[src/rtl/gcd_pkg.sv]
// Shared types for the gcd request client: FSM state encoding and the request record.
// Combinational definitions only; no latency, no backpressure of its own.
package gcd_pkg;

    localparam int GCD_XLEN    = 32;
    localparam int GCD_TAG_W   = 4;
    localparam int GCD_DEPTH   = 4;
    localparam int GCD_TIMEOUT = 256;

    typedef enum logic [1:0] {
        IDLE,
        ISSUE,
        WAIT,
        RESP
    } gcd_client_state_e;

    typedef struct packed {
        logic [GCD_XLEN-1:0]  a;
        logic [GCD_XLEN-1:0]  b;
        logic [GCD_TAG_W-1:0] tag;
    } gcd_req_t;

endpackage

[src/rtl/gcd_req_fifo.sv]
// Request FIFO for gcd_client; a push is visible at the head one cycle later.
// Pushes are dropped while full and pops while empty; no write-through when full.
module gcd_req_fifo #(
    parameter int W     = 68,
    parameter int DEPTH = 4
) (
    input  logic         clk_i,
    input  logic         rst_i,
    input  logic         push_vld,
    input  logic [W-1:0] push_dat,
    input  logic         pop_rdy,
    output logic [W-1:0] pop_dat,
    output logic         full,
    output logic         empty
);

    localparam int AW = $clog2(DEPTH);
    localparam logic [AW:0] PTR_ONE = {{AW{1'b0}}, 1'b1};

    logic [W-1:0] mem [DEPTH];
    logic [AW:0]  wr_ptr;
    logic [AW:0]  rd_ptr;
    logic         do_push;
    logic         do_pop;

    // The extra top bit tells a full ring apart from an empty one.
    assign empty   = (wr_ptr == rd_ptr);
    assign full    = (wr_ptr[AW] != rd_ptr[AW]) && (wr_ptr[AW-1:0] == rd_ptr[AW-1:0]);
    assign do_push = push_vld && !full;
    assign do_pop  = pop_rdy && !empty;
    assign pop_dat = mem[rd_ptr[AW-1:0]];

    always_ff @(posedge clk_i) begin
        if (rst_i) begin
            wr_ptr <= '0;
            rd_ptr <= '0;
        end else begin
            if (do_push) wr_ptr <= wr_ptr + PTR_ONE;
            if (do_pop)  rd_ptr <= rd_ptr + PTR_ONE;
        end
    end

    always_ff @(posedge clk_i) begin
        if (do_push) mem[wr_ptr[AW-1:0]] <= push_dat;
    end

endmodule

[src/rtl/gcd_client.sv]
// Tagged request initiator for the gcd engine: one load in flight, zero operands answered locally, hung engine timed out.
// Pop-to-load 1 cycle, engine valid to response 1 cycle; req stalls when the FIFO is full, response is held until rsp_ready_i.
module gcd_client
    import gcd_pkg::*;
#(
    parameter int XLEN    = GCD_XLEN,
    parameter int DEPTH   = GCD_DEPTH,
    parameter int TAG_W   = GCD_TAG_W,
    parameter int TIMEOUT = GCD_TIMEOUT
) (
    input  logic             clk_i,
    input  logic             rst_i,
    input  logic             req_valid_i,
    output logic             req_ready_o,
    input  logic [XLEN-1:0]  req_a_i,
    input  logic [XLEN-1:0]  req_b_i,
    input  logic [TAG_W-1:0] req_tag_i,
    output logic             rsp_valid_o,
    input  logic             rsp_ready_i,
    output logic [XLEN-1:0]  rsp_gcd_o,
    output logic [TAG_W-1:0] rsp_tag_o,
    output logic             rsp_err_o,
    output logic             gcd_ld_o,
    output logic [XLEN-1:0]  gcd_a_o,
    output logic [XLEN-1:0]  gcd_b_o,
    input  logic             gcd_ready_i,
    input  logic             gcd_valid_i,
    input  logic [XLEN-1:0]  gcd_res_i,
    output logic             busy_o
);

    typedef struct packed {
        logic [XLEN-1:0]  a;
        logic [XLEN-1:0]  b;
        logic [TAG_W-1:0] tag;
    } req_t;

    localparam int TW = $clog2(TIMEOUT);
    localparam logic [TW-1:0] TMAX    = TW'(TIMEOUT - 1);
    localparam logic [TW-1:0] TIM_ONE = TW'(1);

    gcd_client_state_e state, state_nxt;

    req_t             push_dat;
    req_t             head;
    logic             fifo_full;
    logic             fifo_empty;
    logic             fifo_pop;
    logic             head_zero;
    logic             timer_first;
    logic             timer_done;
    logic [TW-1:0]    timer;
    logic [XLEN-1:0]  work_a;
    logic [XLEN-1:0]  work_b;
    logic [TAG_W-1:0] work_tag;
    logic [XLEN-1:0]  res;
    logic             err;

    assign push_dat    = {req_a_i, req_b_i, req_tag_i};
    assign req_ready_o = !fifo_full;
    assign head_zero   = (head.a == '0) || (head.b == '0);
    assign timer_first = (timer == '0);
    assign timer_done  = (timer == TMAX);

    gcd_req_fifo #(
        .W     ($bits(req_t)),
        .DEPTH (DEPTH)
    ) u_fifo (
        .clk_i    (clk_i),
        .rst_i    (rst_i),
        .push_vld (req_valid_i),
        .push_dat (push_dat),
        .pop_rdy  (fifo_pop),
        .pop_dat  (head),
        .full     (fifo_full),
        .empty    (fifo_empty)
    );

    always_ff @(posedge clk_i) begin
        if (rst_i) state <= IDLE;
        else       state <= state_nxt;
    end

    always_comb begin
        state_nxt = state;
        case (state)
            IDLE:  if (!fifo_empty) state_nxt = head_zero ? RESP : ISSUE;
            ISSUE: if (gcd_ready_i) state_nxt = WAIT;
            // Valid in the first WAIT cycle is the engine's stale result from before the load.
            WAIT:  if ((gcd_valid_i && !timer_first) || timer_done) state_nxt = RESP;
            RESP:  if (rsp_ready_i) state_nxt = IDLE;
            default: state_nxt = IDLE;
        endcase
    end

    always_comb begin
        fifo_pop    = (state == IDLE) && !fifo_empty;
        gcd_ld_o    = (state == ISSUE) && gcd_ready_i;
        gcd_a_o     = gcd_ld_o ? work_a : '0;
        gcd_b_o     = gcd_ld_o ? work_b : '0;
        rsp_valid_o = (state == RESP);
        busy_o      = (state != IDLE) || !fifo_empty;
    end

    assign rsp_gcd_o = res;
    assign rsp_tag_o = work_tag;
    assign rsp_err_o = err;

    always_ff @(posedge clk_i) begin
        if (rst_i) begin
            work_a   <= '0;
            work_b   <= '0;
            work_tag <= '0;
            res      <= '0;
            err      <= 1'b0;
            timer    <= '0;
        end else begin
            case (state)
                IDLE: begin
                    if (fifo_pop) begin
                        work_a   <= head.a;
                        work_b   <= head.b;
                        work_tag <= head.tag;
                        if (head_zero) begin
                            res <= head.a | head.b;
                            err <= 1'b0;
                        end
                    end
                end
                ISSUE: begin
                    if (gcd_ready_i) timer <= '0;
                end
                WAIT: begin
                    if (timer != '1) timer <= timer + TIM_ONE;
                    if (gcd_valid_i && !timer_first) begin
                        res <= gcd_res_i;
                        err <= 1'b0;
                    end else if (timer_done) begin
                        res <= '0;
                        err <= 1'b1;
                    end
                end
                default: ;
            endcase
        end
    end

endmodule
[config.mk]
export PLATFORM = asap7
export DESIGN_NAME = gcd_client
export DESIGN_NICKNAME = d
export VERILOG_FILES = /design/src/rtl/gcd_pkg.sv /design/src/rtl/gcd_req_fifo.sv /design/src/rtl/gcd_client.sv
export SDC_FILE = /design/constraint.sdc
export NUM_CORES = 1
export LEC_CHECK = 0
export BUFFER_PORTS_ARGS = -buffer_cell BUFx2_ASAP7_75t_R
export CAP_MARGIN = 5
export CORE_UTILIZATION = 60
export CORNER = TC
export DETAILED_ROUTE_END_ITERATION = 8
export GPL_TIMING_DRIVEN = 1
export PLACE_DENSITY = 0.94
export SLEW_MARGIN = 20
export SYNTH_ARGS = -nofsm -noshare
export SYNTH_HDL_FRONTEND = slang
export SYNTH_SLANG_ARGS = --single-unit
[constraint.sdc]
# times in ps, capacitances in fF
create_clock -name clk_i -period 1100 [get_ports clk_i]
set_input_delay 165 -clock clk_i [delete_from_list [all_inputs] [get_ports clk_i]]
set_output_delay 165 -clock clk_i [all_outputs]
set_load 1 [all_outputs]
; Word level (Yosys, flattened, before mapping)
; Memory sizes are Yosys's and may differ from the RTL's. A register that Yosys moved wholly into a read port is not among the register bits.
; Cells that the tools add are included.
[word_totals]
regBits = 117
ramBits = 272
in_bits = 106
out_inout_bits = 105
wordCells = 78
memories = 1
[mem_list]
columns = memory, words, word_bits, read_ports, rd_clocked_by_memory_dff, wr, line
row1 = u_fifo.mem, 4, 68, 1, 1, 1, gcd_req_fifo.sv:20  ; logic [W-1:0] mem [DEPTH];
[op_classes]
add_sub_neg = 3
n_eq_ne = 16
mux = 25
bitwise = 1
reduce_logical = 23
[op_table]
columns = operator, count
row1 = $mux 32, 6
row2 = $logic_not 32->1, 2
row3 = $pmux 32 s2, 1
row4 = $or 32x32->32, 1
row5 = $mux 8, 2
row6 = $pmux 8 s2, 1
row7 = $mux 2, 7
row8 = $ne 2x2->1 const B, 5
row9 = $add 8x1->8 const B, 1
row10 = $eq 8x8->1 const B, 1
row11 = $logic_not 8->1, 1
row12 = $ne 8x8->1 const B, 1
row13 = $pmux 2 s4, 1
row14 = $reduce_and 4->1, 2
row15 = $add 3x1->3 const B, 2
row16 = $logic_and 1x1->1, 6
row17 = $mux 1, 6
row18 = $reduce_bool 2->1, 3
row19 = $eq 2x2->1 const B, 2
row20 = $ne 2x1->1 const B, 2
row21 = $eq 3x3->1, 1
row22 = $logic_not 1->1, 3
row23 = $logic_or 1x1->1, 3
row24 = $ne 3x3->1 const B, 1
row25 = other kinds (7), 7

; Logic depth before layout (Yosys ltp)
; Gate-level depths: netlist of run 1.
[depth]
ltp_word = 6
ltp_mapped = 11
ltp_nobuf = 8

; By module
; A second synthesis of run 1 with hierarchy kept.
[hier_totals]
cells_unflattened = 2193
area_unflattened_um2 = 268.403
[modules_own_cells]
columns = mod, instances, cells_each, area_per_inst_um2, seq_area_each_um2
row1 = gcd_req_fifo, 1, 1537, 186.682, 81.648
row2 = gcd_client, 1, 656, 81.721, 32.368

; Worst setup path before layout of run 1
; No wires, ideal clock.
[synth_path]
path_type = input-to-output
start = input port gcd_ready_i
end = output port gcd_a_o[10]
t_arrival_ps = 297.5
required_time_ps = 935.0
setup_slack_ps = 637.5
cell_stages = 5
n_path_buf = 2
cell_sequence = INVx1 -> OR3x1 -> BUFx2 -> BUFx2 -> NOR2x1
[synth_between]
elab_chain_cells = 2
[synth_lines]
columns = element, line
row1 = "start, declared", gcd_client.sv:26  ; input logic gcd_ready_i,
row2 = $logic_and 1x1->1, gcd_client.sv:98  ; gcd_ld_o = (state == ISSUE) && gcd_ready_i;
row3 = $mux 32, gcd_client.sv:99  ; gcd_a_o = gcd_ld_o ? work_a : '0;
row4 = "end, declared", gcd_client.sv:24  ; output logic [XLEN-1:0] gcd_a_o,
; No other way between the ends.

==> reports/summary.txt, run 1 <==
Largest net degree at the start of global routing -> 161
Post-synthesis register bit count -> 391
Hold Crit Start -> timer[4]$_SDFFE_PP0P_
IR drop worst, VDD -> 2.95 mV
# clock sinks -> 391
IO Port Bufs -> 210
Clock root cell -> BUFx8
Clock Skews -> 11.1 ps
PwrDens -> 7130 nW/um^2
Avg Vias per Cell -> 8.62
DRT antenna net count -> 0
Sequential area share after synthesis -> 0.374
GRT Total Usage -> 0.136
Clk buf depth -> 3
Netlist cell types -> 33
Clk slew on worst S/H paths -> 19 ps
Die Height -> 24.5 um
Worst-Skew Late Latency -> 94 ps
Area leader, netlist -> DFFHQNx1
FP Rows -> 83
WHS Path Cells -> 2
First-pass GRT wire length -> 10600 um
Wire length on M2 -> 2280 um
Inserted Clock Buffers -> 21
Arr. time, crit path -> 907 ps
Inserted Diodes -> 0
Startpoint Class -> flip-flop
Complex-gate fraction of the synthesized area -> 0.280
Placer congestion estimate -> 0.605
Fmax -> 1.21 GHz
Max_cap viols -> 0
Crit. End Element -> flip-flop
Share of layout cells above drive strength 1 -> 0.276
Mapped Nets -> 2409
Worst path slowest cell -> DFFHQNx3
Worst Path Max Fanout -> 160
Drt pass-1 iters -> 4
# setup viols final -> 0
WP buf/inv -> 2
Die area -> 603 sq um
Syn_area_per_cell -> 0.132 sq um
Area Overhead vs Synth -> 5.97%
Post-CTS setup buffer count -> 0
Synth Instances -> 2303
Reg2reg end -> rsp_gcd_o[28]$_SDFFE_PP0P_
Register area -> 114 sq um
Slew HR -> -0.690
Final wirelength -> 7160 um
Hold Path Class -> reg -> reg
Reg2Reg Setup Slack -> 277 ps
Largest family of logic cells by synthesized area -> compound AO/OA/AOI/OAI gates
CTS tree -> built
Initial DRC Count -> 687
Actual slew at the worst max-slew pin -> 541 ps
Status -> complete, but fails checks
Fill cell count -> 2103
Final period util -> 0.748
Vias -> 21888
Synthesized-area fraction occupied by adder cells -> 0
Layout net count -> 2465
Crit path max-delay family -> simple AND/OR/NAND/NOR gates
Vias in the first global route -> 19150
Crit path cell chain -> INVx6 > BUFx10 > AOI211x1 > OR4x1 > OR5x1 > OR4x2 > AND5x1 > OR3x1
M4 WL -> 1270 um
Xor and xnor area share after synthesis -> 0.00421
GR Overflow Total -> 0
Core area -> 505 sq um
Crit path time final -> 823 ps
Wirelength per Cell -> 2.82 um
Failing checks -> max-slew violations
Min Hold Slack -> 70.1 ps
Reg2Reg Depth -> 8
Resize count post-CTS -> 0
CP max stage delay -> 123 ps
Post-Syn Area -> 305 sq um
Top cell type's share of synthesized area -> 0.374
Simple-gate portion of the synthesized area -> 0.276
Drt drc -> 0
Critical path class -> reg -> reg
RSZ-0062 raised after global routing -> no
H-tree depth -> 1
Final slew viol count -> 90
Detailed Place HPWL -> 4930 um
Setup TNS Final -> 0 ps
Worst EP required -> 1184 ps
Synth warn -> 1
LEAKAGE -> 0.262 uW
M3 Routed Length -> 3410 um
Hold Fails Final Rpt -> 0
Area taken by multi-input logic gates -> 171 sq um
# hold bufs at CTS -> 0
Chip Width -> 24.5 um
Worst hold endpoint -> timer[4]$_SDFFE_PP0P_
Area contributors post-synth -> DFFHQNx1 37%, NOR2x1 11%, AO21x1 9.8%
Initial Util -> 0.605
Io pins -> 211
[worst register-to-register path: cells and delay by family (launching register included)]
family	cells	stage delay, ps
compound gates	1	288
buf+inv	2	115
flops	1	123
simple gates	5	293
[synthesized netlist by cell type]
master / n
AO33x2: 1
NOR2x1: 391
AND5x1: 41
INVx3: 1
INVx1: 92
OR5x1: 8
XNOR2x2: 3
OR4x2: 1
AO21x1: 342
OAI22x1: 1
AND2x2: 118
BUFx3: 18
AND3x1: 96
AOI211x1: 85
OR4x1: 47
AO221x1: 1
OA21x2: 34
OR2x2: 10
INVx2: 1
DFFHQNx1: 391
OAI21x1: 1
AOI21x1: 3
XOR2x2: 5
BUFx4f: 4
BUFx2: 174
BUFx12f: 2
OA31x2: 11
AND4x1: 28
BUFx6f: 5
NAND2x1: 149
OA211x2: 98
OR3x1: 45
AO211x2: 96
[sequential cells by signal, indices dropped and copies added, names as in the netlist, named ones only]
| signal | count |
|---|---|
| u_fifo.rd_ptr | 3 |
| work_a | 32 |
| timer | 8 |
| rsp_err_o | 1 |
| u_fifo.mem | 272 |
| u_fifo.wr_ptr | 3 |
| rsp_tag_o | 4 |
| state | 2 |
| rsp_gcd_o | 32 |
| work_b | 32 |
[cell families after synthesis]
| kind of cell | Yosys count |
|---|---|
| buffers and inverters | 297 |
| AOI/OAI and AO/OA | 673 |
| DFF | 391 |
| and+or+nand+nor | 934 |
| xor gates and xnor gates | 8 |
[metrics by stage]
step	worst slack (ps)	util	total power [uW]	cell area (sq um)	std cells
floorplan	638	-	1830	305	2303
global placement	444	0.617	1960	312	2491
detailed placement	437	0.618	1980	312	2493
CTS	394	0.636	2270	321	2530
global route	378	0.641	2360	323	2539
finish	277	0.641	2310	323	2539
[where the power goes]
group	switching [uW]	internal, uW	total [uW]
sequential	165	741	905
clock	146	154	300
combinational	576	524	1100
total	887	1420	2310
[layer usage]
layer  part of all wire  vias to the layer above  track usage
M4                 0.18                      206       0.0495
M7                    0                        -            0
M3                 0.48                     2000        0.271
M5                0.028                        4       0.0271
M2                 0.32                    11533        0.316
M1                    -                     8145            -
M6               0.0013                        0            0
[final cells by class]
| class | instances | share of cell area |
|---|---|---|
| inverter | 94 | 0.0131 |
| timing repair buffer | 236 | 0.0627 |
| clock inverter | 4 | 0.00262 |
| clock buffer | 33 | 0.0250 |
| sequential | 391 | 0.353 |
| tap | 166 | 0.0150 |
| multi-input combinational | 1615 | 0.529 |
[layout by cell type (no fill, tap or decap), types with 2 or more instances in the layout]
cell      instances
OA21x2           34
BUFx3             7
XNOR2x2           3
NOR2x1          391
OA211x2          98
BUFx24            5
AND2x2          118
AND5x1           41
INVx3             3
DFFHQNx3          2
XOR2x2            5
OR3x1            45
BUFx6f            8
AND4x1           28
BUFx10            6
AOI21x1           3
BUFx8             3
BUFx4f            4
AO21x1          341
INVx1            91
OA31x2           11
OR4x1            47
OR5x1             8
OR2x2            10
NAND2x1         149
BUFx2           216
BUFx16f          20
AOI211x1         85
AND3x1           96
DFFHQNx1        389
AO211x2          96
[worst max path at each step]
stage / cells after the start / end / from
detailed placement: 6 / gcd_b_o[21] / gcd_ready_i
global placement: 8 / rsp_gcd_o[7]$_SDFFE_PP0P_ / flip-flop
CTS: 6 / gcd_b_o[21] / state[1]$_SDFFE_PP0P_
floorplan: 5 / gcd_a_o[10] / gcd_ready_i
global route: 8 / rsp_gcd_o[8]$_SDFFE_PP0P_ / flip-flop
finish: 8 / rsp_gcd_o[28]$_SDFFE_PP0P_ / flip-flop
Power figures use the tool's default switching activity.
==> run 2: changes to the inputs <==
--- a/config.mk
+++ b/config.mk
@@ -5,6 +5,7 @@
 export SDC_FILE = /design/constraint.sdc
 export NUM_CORES = 1
 export LEC_CHECK = 0
+export ABC_AREA = 1
 export BUFFER_PORTS_ARGS = -buffer_cell BUFx2_ASAP7_75t_R
 export CAP_MARGIN = 5
 export CORE_UTILIZATION = 60
==> constraint.sdc (replaced) <==
# times in ps, capacitances in fF
create_clock -name clk_i -period 840 [get_ports clk_i]
set_input_delay 126 -clock clk_i [delete_from_list [all_inputs] [get_ports clk_i]]
set_output_delay 126 -clock clk_i [all_outputs]
set_load 1 [all_outputs]
==> run 2 against run 1 <==
Effect of this change:
- the run now ends clean
- maximum frequency grew 23%
- clock skew shrank 0.85 ps
- final cell count fell by 2.4%
- worst setup slack worse by 100 ps
- sequential power is 8.7% higher
- critical path depth up 5
- critical endpoint is now rsp_gcd_o[26]$_SDFFE_PP0P_
- first-iteration DRC count is 51% lower
- sequential share of layout area up 2.9 points
- synthesized cell count shrank 4.6%
- combinational power is 9% higher
- routed wire length is 20% lower
- total power grew 12%
==> reports/summary.txt, run 2 <==
Post-CTS setup buffer count -> 0
Asr flop ratio synth -> 0
Clock root cell -> BUFx8
Drt drc -> 0
Inserted Clock Buffers -> 21
Netlist cell types -> 23
Share of layout cells above drive strength 1 -> 0.318
# hold bufs at CTS -> 0
Io pins -> 211
Pre-CTS WS -> 152 ps
# setup viols final -> 0
Final Util -> 0.653
Startpoint Class -> flip-flop
Worst Path Max Fanout -> 100
LEAKAGE -> 0.260 uW
Int Pwr -> 1590 uW
Crit. End Element -> flip-flop
Setup TNS Final -> 0 ps
Avg Vias per Cell -> 7.57
Final wirelength -> 5730 um
Post-Syn Area -> 277 sq um
Arr. time, crit path -> 740 ps
Wirelength per Cell -> 2.31 um
GRT Total Usage -> 0.122
Commonest non-fill, non-tap cells in the layout -> 442 x NOR2x1, 389 x DFFHQNx1, 379 x OA21x2
Fmax -> 1.50 GHz
Switching power of the nets -> 982 uW
Hold Path Class -> in -> reg
Hold Fails Final Rpt -> 0
# clock sinks -> 391
Clock Skews -> 10.2 ps
Top-count cell post-synth -> NOR2x1
Reg2Reg Depth -> 13
Sequential area share after synthesis -> 0.411
First-pass GRT wire length -> 8890 um
Vias in the first global route -> 16666
Final period util -> 0.795
Mapped Nets -> 2304
Die area -> 552 sq um
Area contributors post-synth -> DFFHQNx1 41%, OA21x2 14%, NOR2x1 14%
WHS Path Cells -> 2
Combinational Power Share -> 0.466
Post-synth top flop -> DFFHQNx1
Layout net count -> 2413
RSZ-0062 raised after global routing -> no
DRT antenna net count -> 0
Slew HR -> 0.108
Syn_area_per_cell -> 0.126 sq um
Chip Width -> 23.5 um
Actual slew at the worst max-slew pin -> 286 ps
Clk slew on worst S/H paths -> 21 ps
IR drop worst, VDD -> 4.50 mV
Inserted Diodes -> 0
Die Height -> 23.5 um
Critical path class -> reg -> reg
Resize count post-CTS -> 0
FP Rows -> 79
Power share of the clock group -> 0.152
Initial DRC Count -> 334
PwrDens -> 8630 nW/um^2
Core area -> 457 sq um
Final slew viol count -> 0
Clk buf depth -> 3
Worst EP required -> 912 ps
H-tree depth -> 1
Synth Instances -> 2198
Synth warn -> 1
Post-synthesis register bit count -> 391
Top cell type's share of synthesized area -> 0.411
Sequential Power Share -> 0.382
GR Overflow Total -> 0
Largest net degree at the start of global routing -> 109
Commonest non-fill, non-tap cell in the layout -> NOR2x1
Initial Util -> 0.607
Sw frac -> 0.381
Vias -> 18765
Crit path time final -> 668 ps
IO Port Bufs -> 210
Max_cap viols -> 0
Worst-Skew Late Latency -> 93 ps
CTS tree -> built
Detailed Place HPWL -> 3990 um
Area Overhead vs Synth -> 7.60%
Area leader, netlist -> DFFHQNx1
Setup ws final -> 172 ps
Max reg flops -> 272
Status -> finished clean
Placer congestion estimate -> 0.556
Drt pass-1 iters -> 4
Most instantiated cells after synthesis -> 442 x NOR2x1, 391 x DFFHQNx1, 379 x OA21x2
[run 2: changes by cell type in the layout (fill, tap and decap cells not counted), sizes merged, moves of 81 or more]
| cell | before | now |
|---|---|---|
| AO21 | 342 | 112 |
| AND3 | 96 | 15 |
| OA21 | 34 | 379 |
| OA211 | 98 | 2 |
| NAND2 | 149 | 279 |
| OAI21 | 1 | 162 |
| AOI211 | 85 | 0 |
| AO211 | 96 | 0 |
[run 2: path summary, 6_finish.rpt]
kind / slack, ps / endpoint / startpoint
max reg2reg: 172 / rsp_gcd_o[26]$_SDFFE_PP0P_ / flip-flop
min: 58 / u_fifo.mem[3][12]$_DFFE_PP_ / req_b_i[8]
max: 172 / rsp_gcd_o[26]$_SDFFE_PP0P_ / flip-flop
min reg2reg: 63 / rsp_gcd_o[2]$_SDFFE_PP0P_ / rsp_gcd_o[2]$_SDFFE_PP0P_
[run 2: metal layers]
metal | GRT usage | routed length [um] | part of all wire
M7 | 0 | 0 | 0
M6 | 0 | 0 | 0
M5 | 0.0257 | 169 | 0.030
M4 | 0.0311 | 775 | 0.14
M3 | 0.224 | 2560 | 0.45
M2 | 0.316 | 2220 | 0.39
[run 2: power groups by stage]
stage          logic, uW  registers, uW  clock network (uW)
4_1_cts             1180            985                 391
3_3_place_gp        1160            999                   0
6_report            1200            984                 391
2_1_floorplan       1050            978                   0
3_5_place_dp        1170           1000                   0
5_1_grt             1250            992                 406
[run 2: final cells by class]
| cell class | count | area (sq um) |
|---|---|---|
| Timing Repair Buffer | 238 | 20.2 |
| Fill cell | 2141 | 159 |
| Clock inverter | 3 | 0.277 |
| Multi-Input combinational cell | 1521 | 145 |
| Tap cell | 158 | 4.61 |
| Sequential cell | 391 | 114 |
| Inverter | 134 | 5.99 |
| Clock buffer | 34 | 8.22 |
[run 2: cells by family after synthesis]
group,count (synthesis),share of synthesized area
and+or+nand+nor,818,0.259
DFF,391,0.411
buffers and inverters,286,0.0659
AOI/OAI and AO/OA,700,0.263
xor gates and xnor gates,3,0.00173
[run 2: worst max-delay path, cell delays in order, from the launching register on]
cell and delay (ps):
DFFHQNx3 130, BUFx6f 74, OAI21x1 41, NOR2x1 19, NOR2x1 26, NOR2x1 21
NAND2x1 18, NOR2x1 15, NAND2x1 15, NOR2x1 21, NOR3x1 79, BUFx3 67
OAI21x1 20, AOI21x1 15
[run 2: metrics by stage]
| step | hold WS, ps | cell area, sq um | std cells | total power [uW] |
|---|---|---|---|---|
| 2_1_floorplan | 58.7 | 277 | 2198 | 2030 |
| 3_3_place_gp | 61.2 | 287 | 2435 | 2160 |
| 3_5_place_dp | 62.8 | 287 | 2435 | 2170 |
| 4_1_cts | 57.4 | 296 | 2472 | 2550 |
| 5_1_grt | 55.5 | 298 | 2479 | 2650 |
| 6_report | 58.1 | 298 | 2479 | 2580 |
==> run 3: changes to the inputs <==
--- a/config.mk
+++ b/config.mk
@@ -8,11 +8,11 @@
 export ABC_AREA = 1
 export BUFFER_PORTS_ARGS = -buffer_cell BUFx2_ASAP7_75t_R
 export CAP_MARGIN = 5
-export CORE_UTILIZATION = 60
+export CORE_UTILIZATION = 54
 export CORNER = TC
 export DETAILED_ROUTE_END_ITERATION = 8
 export GPL_TIMING_DRIVEN = 1
-export PLACE_DENSITY = 0.94
+export PLACE_DENSITY = 0.9
 export SLEW_MARGIN = 20
 export SYNTH_ARGS = -nofsm -noshare
 export SYNTH_HDL_FRONTEND = slang
==> constraint.sdc (replaced) <==
# times in ps, capacitances in fF
create_clock -name clk_i -period 589 [get_ports clk_i]
set_input_delay 88.35 -clock clk_i [delete_from_list [all_inputs] [get_ports clk_i]]
set_output_delay 88.35 -clock clk_i [all_outputs]
set_load 1 [all_outputs]
==> run 3 against run 2 <==
Effect of this change:
- sequential share of layout area about the same
- count of clock-buffer cells in the layout down 5
- routed wire length down 0.19%
- hold slack worse by 38 ps
- non-clock buffer count unchanged
==> reports/summary.txt, run 3 (same netlist as run 2, synthesis figures left out) <==
Wirelength per Cell -> 2.30 um
LEAKAGE -> 0.258 uW
Commonest non-fill, non-tap cells in the layout -> 442 x NOR2x1, 389 x DFFHQNx1, 379 x OA21x2
Share of layout cells above drive strength 1 -> 0.318
Die Height -> 24.7 um
Combinational Power Share -> 0.466
Drt pass-1 iters -> 4
PwrDens -> 12300 nW/um^2
Core area -> 507 sq um
Clk slew on worst S/H paths -> 19 ps
Post-CTS setup buffer count -> 0
GR Overflow Total -> 0
# setup viols final -> 0
Vias -> 18591
Layout net count -> 2413
Inserted Clock Buffers -> 21
Crit. End Element -> flip-flop
CP max stage delay -> 79 ps
Avg Vias per Cell -> 7.48
Initial Util -> 0.547
Worst EP required -> 658 ps
Commonest non-fill, non-tap cell in the layout -> NOR2x1
Hold Fails Final Rpt -> 0
First-pass GRT wire length -> 8890 um
Arr. time, crit path -> 630 ps
RSZ-0062 raised after global routing -> no
Tot Pwr -> 3670 uW
Power share of the clock group -> 0.158
Critical path class -> reg -> reg
Fmax -> 1.78 GHz
Setup TNS Final -> 0 ps
Max reg flops -> 272
Hold Path Class -> in -> reg
Resize count post-CTS -> 0
Crit path time final -> 561 ps
Worst-Skew Late Latency -> 93 ps
Vias in the first global route -> 16785
Sw frac -> 0.382
Final slew viol count -> 0
Status -> finished clean
IR drop worst, VDD -> 7.60 mV
Reg2Reg Setup Slack -> 28 ps
Clock Skews -> 9.88 ps
Crit path max-delay family -> simple AND/OR/NAND/NOR gates
Slew HR -> 0.134
Int Pwr -> 2270 uW
WP buf/inv -> 3
Inserted Diodes -> 0
Crit path cell chain -> BUFx10 > BUFx24 > OAI21x1 > NOR2x1 > NOR2x1 > NOR2x1 > NAND2x1 > NOR2x1 > NAND2x1 > NOR2x1 > NOR3x1 > BUFx3 > OAI21x1 > AOI21x1
Detailed Place HPWL -> 3960 um
Largest net degree at the start of global routing -> 133
Worst path slowest cell -> DFFHQNx3
Max_cap viols -> 0
Final Util -> 0.588
Clk buf depth -> 3
Sequential Power Share -> 0.377
Final wirelength -> 5710 um
Most used cell, CP -> NOR2x1
Switching power of the nets -> 1400 uW
Final period util -> 0.953
Die area -> 608 sq um
CTS tree -> built
Initial DRC Count -> 237
Startpoint Class -> flip-flop
# clock sinks -> 391
Io pins -> 211
Worst Path Max Fanout -> 132
DRT antenna net count -> 0
Chip Width -> 24.7 um
Placer congestion estimate -> 0.571
Area Overhead vs Synth -> 7.47%
Clock root cell -> BUFx8
GRT Total Usage -> 0.111
# hold bufs at CTS -> 0
FP Rows -> 83
H-tree depth -> 1
IO Port Bufs -> 210
Actual slew at the worst max-slew pin -> 277 ps
Drt drc -> 0
==> run 3: cell count changes in the layout (fill, tap and decap cells not counted), sizes merged <==
cell,before,now
INV,137,141
BUF,272,267
==> run 3: final cells by class <==
cell class | count | area [sq um]
fill | 2467 | 209
multi-input combinational | 1521 | 145
sequential | 391 | 114
timing repair buffer | 238 | 19.2
clock buffer | 29 | 8.28
inverter | 134 | 5.99
tap | 166 | 4.84
clock inverter | 7 | 0.598
==> run 3: final timing paths <==
kind | start | endpoint | cells past startpoint
setup / recovery | flip-flop | rsp_gcd_o[4]$_SDFFE_PP0P_ | 14
hold / removal | req_a_i[21] | u_fifo.mem[3][57]$_DFFE_PP_ | 2
setup reg to reg | flip-flop | rsp_gcd_o[4]$_SDFFE_PP0P_ | 14
hold reg to reg | timer[3]$_SDFFE_PP0P_ | timer[3]$_SDFFE_PP0P_ | 1
==> run 3: metal layers <==
metal	global-route usage	up-vias	wire length (um)
M1	-	7273	-
M2	0.287	10030	2360
M3	0.201	1144	2480
M4	0.0273	140	667
M5	0.0285	4	211
M6	0	0	0
M7	0	-	0
==> run 3: power by group through the flow <==
stage	clock [uW]	combinational [uW]	sequential [uW]
after floorplan	0	1500	1390
after detailed placement	0	1690	1410
after global routing	602	1790	1400
after CTS	581	1690	1390
final	580	1710	1380
after global placement	0	1670	1410
==> run 3: stage by stage <==
step | std cells | hold slack, ps | worst slack, ps | instance area, sq um
global placement | 2448 | 61.0 | 104 | 288
floorplan | 2198 | 58.7 | 210 | 277
detailed placement | 2448 | 62.1 | 98.8 | 288
CTS | 2484 | 17.5 | 90.6 | 297
finish | 2486 | 20.2 | 27.8 | 298
global route | 2486 | 17.3 | 2.04 | 298
==> run 3: worst reg2reg max path: stages (launching register included) <==
cell      delay, ps
DFFHQNx3         79
BUFx10           32
BUFx24           30
OAI21x1         126
NOR2x1           19
NOR2x1           33
NOR2x1           23
NAND2x1          19
NOR2x1           14
NAND2x1          17
NOR2x1           20
NOR3x1           14
BUFx3            61
OAI21x1          39
AOI21x1          14
